<file path="src/rtl/imem_arbiter.sv">
`default_nettype none
// =============================================================================
// Module      : imem_arbiter
// Description : Two-requester (fetch / LSU) arbiter for the instruction ROM
//               read port. It has a bounded-starvation fixed priority and a
//               registered one-cycle response.
//               Optional conflict counter: define IMEM_ARB_PERF_CNT_EN.
// Revision    : 1.0 - initial release
// =============================================================================

package memory_pkg;
    parameter int unsigned INSTR_MEM_SIZE_BYTES = 4096;
endpackage

module imem_arbiter #(
    parameter int unsigned MEM_SIZE_BYTES = memory_pkg::INSTR_MEM_SIZE_BYTES,
    parameter int unsigned STARVE_LIMIT   = 4
) (
    input  logic        clk_i,
    input  logic        rst_i,
    input  logic        fetch_req_i,
    input  logic [31:0] fetch_addr_i,
    output logic        fetch_gnt_o,
    output logic        fetch_rvalid_o,
    output logic [31:0] fetch_rdata_o,
    output logic        fetch_err_o,
    input  logic        data_req_i,
    input  logic [31:0] data_addr_i,
    output logic        data_gnt_o,
    output logic        data_rvalid_o,
    output logic [31:0] data_rdata_o,
    output logic        data_err_o,
    output logic [31:0] mem_addr_o,
    input  logic [31:0] mem_rdata_i,
    output logic [31:0] conflict_cnt_o
);

    localparam logic [3:0]  C_STARVE_LIMIT = 4'(STARVE_LIMIT);
    localparam logic [32:0] C_MEM_SIZE     = 33'(MEM_SIZE_BYTES);

    logic [3:0]  starve_q, starve_d;
    logic        fetch_rvalid_q, data_rvalid_q;
    logic        fetch_err_q, data_err_q;
    logic [31:0] fetch_rdata_q, data_rdata_q;

    logic        w_fetch_bad, w_data_bad;
    logic        w_data_wins;
    logic        w_fetch_gnt, w_data_gnt;

    // 33-bit compare so a ROM filling the whole 32-bit space does not wrap to 0
    assign w_fetch_bad = (fetch_addr_i[1:0] != 2'b00) || ({1'b0, fetch_addr_i} >= C_MEM_SIZE);
    assign w_data_bad  = (data_addr_i[1:0]  != 2'b00) || ({1'b0, data_addr_i}  >= C_MEM_SIZE);

    assign w_data_wins = data_req_i && (!fetch_req_i || (starve_q == C_STARVE_LIMIT));
    assign w_fetch_gnt = !rst_i && fetch_req_i && !w_data_wins;
    assign w_data_gnt  = !rst_i && w_data_wins;

    assign fetch_gnt_o = w_fetch_gnt;
    assign data_gnt_o  = w_data_gnt;

    always_comb begin
        mem_addr_o = 32'd0;
        if (w_fetch_gnt && !w_fetch_bad) begin
            mem_addr_o = fetch_addr_i;
        end else if (w_data_gnt && !w_data_bad) begin
            mem_addr_o = data_addr_i;
        end
    end

    // Counts fetch wins over a waiting LSU; any cycle without an LSU request restarts it
    always_comb begin
        starve_d = 4'd0;
        if (data_req_i && w_fetch_gnt) begin
            starve_d = (starve_q == C_STARVE_LIMIT) ? starve_q : starve_q + 4'd1;
        end
    end

    always_ff @(posedge clk_i or posedge rst_i) begin
        if (rst_i) begin
            starve_q       <= 4'd0;
            fetch_rvalid_q <= 1'b0;
            fetch_err_q    <= 1'b0;
            fetch_rdata_q  <= 32'd0;
            data_rvalid_q  <= 1'b0;
            data_err_q     <= 1'b0;
            data_rdata_q   <= 32'd0;
        end else begin
            starve_q       <= starve_d;
            fetch_rvalid_q <= w_fetch_gnt;
            fetch_err_q    <= w_fetch_gnt && w_fetch_bad;
            data_rvalid_q  <= w_data_gnt;
            data_err_q     <= w_data_gnt && w_data_bad;
            if (w_fetch_gnt) begin
                fetch_rdata_q <= w_fetch_bad ? 32'd0 : mem_rdata_i;
            end
            if (w_data_gnt) begin
                data_rdata_q <= w_data_bad ? 32'd0 : mem_rdata_i;
            end
        end
    end

    assign fetch_rvalid_o = fetch_rvalid_q;
    assign fetch_err_o    = fetch_err_q;
    assign fetch_rdata_o  = fetch_rdata_q;
    assign data_rvalid_o  = data_rvalid_q;
    assign data_err_o     = data_err_q;
    assign data_rdata_o   = data_rdata_q;

`ifdef IMEM_ARB_PERF_CNT_EN
    logic [31:0] conflict_cnt_q;

    always_ff @(posedge clk_i or posedge rst_i) begin
        if (rst_i) begin
            conflict_cnt_q <= 32'd0;
        end else if (fetch_req_i && data_req_i) begin
            conflict_cnt_q <= conflict_cnt_q + 32'd1;
        end
    end

    assign conflict_cnt_o = conflict_cnt_q;
`else
    assign conflict_cnt_o = 32'd0;
`endif

endmodule

`default_nettype wire

</file>
<file path="config.mk">
export PLATFORM = ihp-sg13g2
export DESIGN_NAME = imem_arbiter
export DESIGN_NICKNAME = d
export VERILOG_FILES = /design/src/rtl/imem_arbiter.sv
export SDC_FILE = /design/constraint.sdc
export NUM_CORES = 1
export LEC_CHECK = 0
export ABC_AREA = 1
export BUFFER_PORTS_ARGS = -buffer_cell sg13g2_buf_2
export CORE_UTILIZATION = 42
export CTS_CLUSTER_DIAMETER = 120
export DETAILED_ROUTE_END_ITERATION = 8
export PLACE_DENSITY = 0.8
export SLEW_MARGIN = 20
export SYNTH_ARGS = -nofsm -noshare
export SYNTH_HDL_FRONTEND = slang
export SYNTH_SLANG_ARGS = --single-unit
</file>
<file path="constraint.sdc">
create_clock -name clk_i -period 2.02 [get_ports clk_i]
set_input_delay 0.101 -clock clk_i [delete_from_list [all_inputs] [get_ports clk_i]]
set_output_delay 0.101 -clock clk_i [all_outputs]
set_load 0.02 [all_outputs]
</file>
==> results of run 1 <==
-- sequential cells by signal, indices dropped and copies added, names as in the netlist --
name,count
fetch_err_o,1
data_rdata_o,32
data_rvalid_o,1
data_err_o,1
fetch_rvalid_o,1
starve_q,4
fetch_rdata_o,32
-- per-stage QoR --
stage                     util (%)  instance area, µm²  power [mW]
after global routing          58.7                9210        3.25
after CTS                     58.7                9210        3.17
after detailed placement      52.5                8240        2.14
after floorplan                  -                7100        2.08
final                         58.7                9210        3.16
after global placement        52.5                8240        2.14
-- power groups by stage --
stage | clock, mW | sequential, mW | combinational [mW]
floorplan | 0 | 1.96 | 0.119
global placement | 0 | 1.95 | 0.186
detailed placement | 0 | 1.95 | 0.190
CTS | 1.01 | 1.93 | 0.230
global route | 1.07 | 1.93 | 0.256
finish | 0.995 | 1.93 | 0.237
-- worst max path at each step --
stage / from / endpoint / slack, ps / cells after the start
after floorplan: rst_i / mem_addr_o[10] / 60 / 7
after global placement: rst_i / data_rdata_o[5] / 670 / 6
after detailed placement: rst_i / data_rdata_o[11] / 610 / 6
after CTS: starve_q[2] / mem_addr_o[3] / 320 / 11
after global routing: starve_q[0] / mem_addr_o[3] / 190 / 9
final: starve_q[0] / mem_addr_o[3] / 320 / 9
-- area by class of cell --
cell class	instances	area share, %
flip-flops and latches	72	38.3
inverters	5	0.433
clock inverters	8	0.473
tie cells	54	4.25
multi-input cells	281	25.3
repair buffers	257	27.0
clock buffers	17	4.25
-- timing repair --
item | in CTS | in global routing
gates resized for setup | 0 | 0
hold buffers | 33 | 0
hold endpoints to repair | 68 | 0
-- critical path: cells and delay by family (launching register included) --
family	cells	cell delay (ps)
AND/OR/NAND/NOR	5	330
flip-flops	1	210
AO/OA/AOI/OAI	1	230
buffers and inverters	3	500
-- cells in the final DEF, fill, tap and decap left out, drive strengths merged --
cell type	Yosys	final
dfrbpq	72	72
nor3	2	2
tielo	1	54
nor2	34	34
and2	1	1
a21oi	1	1
buf	78	241
nand2	153	153
dlygate4sd3	0	33
nand3	84	84
nor2b	3	3
inv	5	13
xnor2	1	1
nand4	1	1
nand2b	1	1
-- layer usage --
layer	vias to the layer above	routed length [µm]	GRT usage, %
Metal3	61	8030	14.4
Metal5	-	0	0
Metal1	1852	-	-
Metal2	1598	9380	22.6
Metal4	0	292	0
-- cells by family (layout without fill, tap and decap cells) --
kind of cell / Yosys count / in the layout / share of synthesized area (%)
buf+inv: 83 / 287 / 12.6
simple gates: 279 / 279 / 34.4
flops: 72 / 72 / 52.6
xor+xnor: 1 / 1 / 0.216
compound gates: 1 / 1 / 0.135
other cells: 1 / 54 / 0.108
==> results.yml, run 1 <==
run_status:
  run_status: "finished with violations"
  violations: "fanout limit"
hold_path:
  hp-start: "fetch_addr_i[14]"
  hold_depth: 6
  hold_end: "fetch_rdata_o[15]"
  hold_class: "in2reg"
pwr:
  p_leak_nw: 474
  p_per_area_mw_per_mm2: 343
  combPwrFrac_pct: 7.5
  clock_power_share_pct: 31.4
  power.internal_mw: 2.64
  seq_power_share_pct: 61.1
  power_switching_mw: 0.522
  switching_share_pct: 16.5
  ir_drop_mv: 6.30
grt:
  grt_max_degree: 17
  antenna_found_initial: 0
  overflow: 0
  grt_usage_pct: 9.01
  grt_pass1_vias: 3679
  grt_pass1_wl_um: 26300
final_layout:
  nFillCells: 811
  drive_gt1_share_pct: 33.1
  seqCellArea_mm2: 0.00353
  antenna_cells: 0
  final_nets: 788
  syn_to_final_growth_pct: 37.3
  multiInputGateArea_mm2: 0.00233
  stdcell_count: 694
route:
  drt_iter0_markers: 144
  vias: 3511
  drc: 0
  drt_first_pass_iters: 4
  postRouteWirelength_um: 17700
  postRouteAntennaNets: 0
  viasPerCell: 5.06
  wl_per_cell_um: 25.5
placed_design:
  dp_slack_ps: 606
  globalplace.congestion: 0.615
  dp_hpwl_um: 14300
  io_buffers: 179
  dp.cells: 636
sta:
  finalSetupTns_ps: 0
  hold_viol_final: 0
  clock_skew_ps: 4.43
  fin_ws_ps: 319
  relSlewSlack_pct: 89.5
  drv_slew: 0
  fmax_ghz: 0.588
  tightest_slew_ps: 263
  min_period_over_period_pct: 84.2
  finalSetupViolations: 0
  whs_ps: 77.0
  drv_fanout: 1
  post-route-min-period_ps: 1700
  rsz0062_at_grt: "false"
cts:
  clk_latency_ps: 330
  cts_made_buffers: 17
  htreeDepth: 4
  clockRootBuffer: "buf_4"
  clkTransAtPathRegs_ps: 30
  postCtsSetupRepairBufs: 0
  cts_tree: "built"
  clk_path_buf_depth: 2
  cts_num_sinks: 72
die:
  nWellTaps: 0
  ios: 234
  die_area_mm2: 0.0261
  die_h_um: 161
  core_area_mm2: 0.0157
  start_util_pct: 42.8
  rows: 33
  chipWidth_um: 161
logic_synthesis:
  ys_warn_count: 1
  ys_top_cells_by_area: "dfrbpq_1 (53%), nand2_1 (16%), nand3_1 (11%)"
  yosysMostFrequentCell: "nand2_1"
  synth_top_area_share_pct: 52.6
  ys_types: 21
  yosys-top-cells-count: "nand2_1 (147), nand3_1 (84), dfrbpq_1 (72)"
  synthCells: 437
  synth_area_leader_cell: "dfrbpq_1"
  yosysSeqAreaShare_pct: 52.6
  synthFlopType: "dfrbpq_1"
  syn_area_mm2: 0.00671
  postSynthAreaPerCell_um2: 15.4
  yosys_register_bits: 72
critical_path:
  endpoint_kind: "primary output"
  crit_chain: "nor2_2 > nand2_1 > nand2_1 > a21oi_1 > buf_1 > buf_1 > nand3_1 > nand2_1 > buf_2"
  timing.rr.start: "starve_q[0]"
  arrival_ps: 1600
  r2r-end: "fetch_rdata_o[2]"
  cp_max_fo: 8
  crit_type: "reg2out"
  rrSetupSlack_ps: 700
  slowest_delay_ps: 230
  r2r.worst_path.cells: 8
  path_common_cell: "nand2_1"
  critPathLaunchType: "flip-flop"
  slowest_stage: "a21oi_1"
  worstPathRequired_ps: 1920
run:
  drv_cap: 0
Note: power is estimated with default switching activity, not from simulation.
==> run 2: changes to the inputs <==
==> constraint.sdc (replaced) <==
create_clock -name clk_i -period 1.55 [get_ports clk_i]
set_input_delay 0.0775 -clock clk_i [delete_from_list [all_inputs] [get_ports clk_i]]
set_output_delay 0.0775 -clock clk_i [all_outputs]
set_load 0.02 [all_outputs]
==> run 2 against run 1 <==
The run still ends with fanout limit unresolved. First-iteration DRC count grew 6.9%. Wire length grew 4.6%. Sequential share of layout area shrank 0.72 points. Hold slack lost 14 ps. Critical path depth grew 1. Clock power grew 31%. Global-route usage grew 0.46 points. Via count grew 1.2%. Critical path type unchanged.
==> results.yml, run 2 (same netlist as run 1, synthesis figures left out) <==
pwr:
  power.internal_mw: 3.45
  clock_power_share_pct: 31.4
  p_leak_nw: 461
  p_per_area_mw_per_mm2: 441
  ir_drop_mv: 10.9
  combPwrFrac_pct: 7.9
  seq_power_share_pct: 60.7
  switching_share_pct: 16.7
  power_switching_mw: 0.691
run_status:
  run_status: "finished with violations"
  violations: "fanout limit"
final_layout:
  mostFrequentLayoutCells: "buf_2 (185), nand2_1 (147), nand3_1 (84)"
  fin_util_pct: 59.9
  final_common_cell: "buf_2"
  final_area_mm2: 0.00939
  syn_to_final_growth_pct: 39.9
  multiInputGateArea_mm2: 0.00234
  final_nets: 800
  drive_gt1_share_pct: 34.4
  seqCellArea_mm2: 0.00353
  antenna_cells: 0
  nFillCells: 837
grt:
  overflow: 0
  grt_pass1_vias: 3835
  antenna_found_initial: 0
  grt_max_degree: 17
  grt_pass1_wl_um: 27500
  grt_usage_pct: 9.47
sta:
  finalSetupViolations: 0
  fmax_ghz: 0.707
  finalSetupTns_ps: 0
  drv_fanout: 1
  whs_ps: 63.0
  drv_slew: 0
  post-route-min-period_ps: 1410
  min_period_over_period_pct: 91.2
  clock_skew_ps: 5.61
  hold_viol_final: 0
  tightest_slew_ps: 239
  relSlewSlack_pct: 90.5
critical_path:
  endpoint_kind: "primary output"
  slowest_delay_ps: 190
  cp_max_fo: 8
  arrival_ps: 1340
  cp_top_family: "buffers and inverters"
  crit_type: "reg2out"
  worst-path-buf-inv: 5
  crit_chain: "inv_2 > nor2_1 > nand2_1 > nand2_1 > nand2_1 > nor2b_2 > buf_2 > buf_8 > buf_2 > buf_2"
  slowest_stage: "dfrbpq_1"
  critPathLaunchType: "flip-flop"
  worstPathRequired_ps: 1470
die:
  core_area_mm2: 0.0157
  rows: 33
  ios: 234
  chipWidth_um: 161
  start_util_pct: 42.8
  die_h_um: 161
  nWellTaps: 0
  die_area_mm2: 0.0261
placed_design:
  place_area_mm2: 0.00831
  globalplace.congestion: 0.609
  io_buffers: 179
  dp_hpwl_um: 14900
cts:
  clk_path_buf_depth: 2
  clk_latency_ps: 330
  clkTransAtPathRegs_ps: 30
  cts_num_sinks: 72
  clockRootBuffer: "buf_4"
  htreeDepth: 4
  cts_made_buffers: 17
  cts_tree: "built"
hold_path:
  hold_class: "in2reg"
route:
  postRouteWirelength_um: 18500
  drc: 0
  vias: 3554
  drt_iter0_markers: 154
  wl_per_cell_um: 26.2
  postRouteAntennaNets: 0
  drt_first_pass_iters: 4
  viasPerCell: 5.03
run:
  drv_cap: 0
run 2: final timing paths:
check	startpoint	endpoint	slack (ps)	cells after the start
setup / recovery	starve_q[2]	data_gnt_o	140	10
hold / removal	fetch_req_i	starve_q[3]	60	5
setup reg to reg	starve_q[2]	data_rdata_o[4]	320	11
hold reg to reg	starve_q[0]	starve_q[0]	280	1
max in group asynchronous	rst_i	data_rdata_o[7]	380	6
min in group asynchronous	rst_i	fetch_rdata_o[18]	390	3
run 2: metrics by stage:
stage	total power, mW	setup slack (ps)	std cells
after CTS	4.14	0.956	702
after detailed placement	2.80	333	643
after floorplan	2.70	213	490
after global routing	4.27	-8.07	706
final	4.15	136	706
after global placement	2.79	403	643
run 2: power groups by stage:
stage,sequential [mW],combinational [mW],clock [mW]
final,2.52,0.326,1.30
after global routing,2.52,0.351,1.40
after CTS,2.52,0.309,1.32
after detailed placement,2.54,0.255,0
after global placement,2.54,0.248,0
after floorplan,2.55,0.155,0
run 2: area by class of cell:
class / count / share of cell area [%]
tie: 54 / 4.17
clock buffer: 17 / 4.17
timing repair buffer: 269 / 28.3
inverter: 5 / 0.444
sequential: 72 / 37.6
multi-input combinational: 281 / 24.9
clock inverter: 8 / 0.464
run 2: timing repair:
item / 4_1_cts / 5_1_grt
resized for setup: 0 / 11
setup buffers: 0 / 4
hold buffers: 34 / 0
endpoints found under the setup margin: 0 / 10
endpoints found under the hold margin: 69 / 0
run 2: worst min-delay path: cells and delay by family:
| kind | cells | cell delay (ps) |
|---|---|---|
| AOI/OAI and AO/OA | 1 | 50 |
| buffers and inverters | 1 | 70 |
| and+or+nand+nor | 3 | 160 |
run 2: per-layer routing:
metal   wire, µm  part of all wire (%)  vias to the layer above  global-route usage, %
Metal3      8130                    44                       88                   14.6
Metal2      9750                    53                     1593                   24.2
Metal4       631                   3.4                        0                  0.122
Metal5         0                     0                        -                      0
Metal1         -                     -                     1873                      -
==> run 3: changes to the inputs <==
--- a/config.mk
+++ b/config.mk
@@ -5,12 +5,11 @@
 export SDC_FILE = /design/constraint.sdc
 export NUM_CORES = 1
 export LEC_CHECK = 0
-export ABC_AREA = 1
 export BUFFER_PORTS_ARGS = -buffer_cell sg13g2_buf_2
-export CORE_UTILIZATION = 42
+export CORE_UTILIZATION = 35
 export CTS_CLUSTER_DIAMETER = 120
 export DETAILED_ROUTE_END_ITERATION = 8
-export PLACE_DENSITY = 0.8
+export PLACE_DENSITY = 0.69
 export SLEW_MARGIN = 20
 export SYNTH_ARGS = -nofsm -noshare
 export SYNTH_HDL_FRONTEND = slang
==> run 3 against run 2 <==
The flow still finishes with violations (fanout limit). Clock skew shrank 0.51 ps. Fmax shrank 2.0%. Critical path depth is 2 lower. Largest cell class unchanged. Clock power hardly changed. Die area increased by 14%. First-iteration DRC count decreased by 38%. Largest power group unchanged. Register-to-register slack worse by 180 ps.
==> results.yml, run 3 <==
die:
  die_area_mm2: 0.0296
  start_util_pct: 36.4
  nWellTaps: 0
  die_h_um: 172
  rows: 35
  chipWidth_um: 172
  ios: 234
  core_area_mm2: 0.0181
grt:
  overflow: 0
  antenna_found_initial: 0
  grt_max_degree: 17
  grt_pass1_wl_um: 26200
  grt_pass1_vias: 3703
  grt_usage_pct: 7.96
sta:
  clock_skew_ps: 5.10
  tightest_slew_ps: 244
  finalSetupTns_ps: 0
  rsz0062_at_grt: "false"
  finalSetupViolations: 0
  drv_slew: 0
  hold_viol_final: 0
  post-route-min-period_ps: 1440
  min_period_over_period_pct: 93.1
  fmax_ghz: 0.693
  relSlewSlack_pct: 90.3
  drv_fanout: 1
route:
  drc: 0
  drt_iter0_markers: 95
  drt_first_pass_iters: 4
  viasPerCell: 4.93
  vias: 3348
  postRouteWirelength_um: 17800
  metal4WireLength_um: 62
  wl_metal2_um: 8810
  routed-wl-metal3_um: 8890
  wl_per_cell_um: 26.2
  postRouteAntennaNets: 0
logic_synthesis:
  ys_warn_count: 1
  yosys.area_share.simple_pct: 18.4
  synth_compound_area_share_pct: 9.18
  yosys-top-cells-count: "nand3_1 (85), dfrbpq_1 (72), inv_1 (66)"
  ys_types: 19
  syn_area_mm2: 0.00658
  synth_area_leader_cell: "dfrbpq_1"
  synthMuxAreaShare_pct: 0
  yosysMostFrequentCell: "nand3_1"
  yosysSeqAreaShare_pct: 53.6
  synth_top_area_share_pct: 53.6
  yosys_register_bits: 72
  synthXorXnorAreaFrac_pct: 0.661
  ys_top_cells_by_area: "dfrbpq_1 (54%), nand3_1 (12%), o21ai_1 (8.8%)"
  synth_comb_area_leader: "simple AND/OR/NAND/NOR gates"
  postSynthAreaPerCell_um2: 16.2
  synthFlopType: "dfrbpq_1"
  synthCells: 407
placed_design:
  io_buffers: 179
  globalplace.congestion: 0.640
  dp_hpwl_um: 14200
  place_area_mm2: 0.00823
cts:
  htreeDepth: 4
  clk_latency_ps: 330
  clockRootBuffer: "buf_4"
  clk_path_buf_depth: 2
  cts_made_buffers: 17
  cts_num_sinks: 72
  cts_tree: "built"
  clkTransAtPathRegs_ps: 30
critical_path:
  timing.rr.start: "starve_q[2]"
  crit_type: "reg2out"
  r2r-end: "data_rdata_o[11]"
  worstPathRequired_ps: 1470
  cp_max_fo: 5
  rrSetupSlack_ps: 140
  r2r.worst_path.cells: 9
  endpoint_kind: "primary output"
  arrival_ps: 1370
  setup.worst_path.start: "starve_q[2]"
  critPathLaunchType: "flip-flop"
hold_path:
  hold_end: "data_rdata_o[28]"
  hold_class: "in2reg"
  hold_depth: 5
  hp-start: "data_addr_i[25]"
final_layout:
  final_common_cell: "buf_2"
  nFillCells: 1011
  final_nets: 773
  mostFrequentLayoutCells: "buf_2 (191), nand3_1 (85), inv_1 (72)"
  antenna_cells: 0
  drive_gt1_share_pct: 34.2
  final_area_mm2: 0.00930
  syn_to_final_growth_pct: 41.3
run_status:
  run_status: "finished with violations"
  violations: "fanout limit"
pwr:
  p_per_area_mw_per_mm2: 446
  power.total_mw: 4.15
  ir_drop_mv: 6.49
  p_leak_nw: 618
run:
  drv_cap: 0
run 3: cell count changes after synthesis, moves of 6 or more:
| cell | before | now |
|---|---|---|
| nand2_2 | 6 | 0 |
| nor4_2 | 0 | 10 |
| nor2_1 | 12 | 4 |
| o21ai_1 | 0 | 64 |
| buf_1 | 54 | 61 |
| buf_4 | 7 | 0 |
| inv_1 | 2 | 66 |
| nand2_1 | 147 | 14 |
| nor2_2 | 22 | 0 |
run 3: worst max-delay path by stage:
stage / depth (start not counted) / end
final: 8 / mem_addr_o[2]
after detailed placement: 6 / data_rdata_o[11]
after global routing: 8 / mem_addr_o[10]
after CTS: 8 / mem_addr_o[7]
after floorplan: 6 / fetch_rdata_o[0]
after global placement: 9 / data_rdata_o[21]
run 3: critical path: stages (launching register included):
cell	delay [ps]
dfrbpq_2	190
inv_2	50
or4_1	210
a21oi_2	130
buf_8	110
buf_2	90
nand3_1	90
nand2_1	50
buf_2	110
run 3: power by group:
part	switching, mW	internal (mW)
sequential	0.00256	2.52
clock	0.525	0.792
combinational	0.173	0.138
total	0.701	3.45
run 3: cells by family after synthesis:
| logic type | Yosys count |
|---|---|
| compound gates | 66 |
| simple gates | 121 |
| other cells | 1 |
| buf+inv | 144 |
| xor+xnor | 3 |
| flops | 72 |
run 3: per-layer routing:
layer   part of all wire, %  up-vias  GRT usage [%]
Metal5                    0        -              0
Metal4                 0.35        0              0
Metal3                   50       20           14.2
Metal2                   50     1501           17.9
Metal1                    -     1827              -
run 3: per-stage QoR:
stage | util [%] | setup slack, ps | std cells | hold slack [ps]
after detailed placement | 45.5 | 242 | 615 | 253
after global placement | 45.5 | 314 | 615 | 249
final | 51.4 | 107 | 679 | 51.6
after floorplan | - | 232 | 460 | 176
after CTS | 51.2 | 51.3 | 676 | 35.6
after global routing | 51.4 | 6.26 | 679 | 29.8
run 3: what timing repair did:
action | in CTS | in global routing
setup buffers | 3 | 3
hold buffers | 33 | 0
endpoints found under the setup margin | 8 | 12
resized for setup | 3 | 8
pin swaps | 1 | 2
hold endpoints to repair | 68 | 0
run 3: layout make-up:
cell class                      count  area (µm²)  share of cell area, %
Clock inverter                      8        43.5                  0.468
Inverter                           66         367                   3.94
Tie cell                           54         392                   4.21
Clock buffer                       17         392                   4.21
Multi-Input combinational cell    190        1880                   20.2
Timing Repair Buffer              272        2700                   29.0
Sequential cell                    72        3530                   38.0
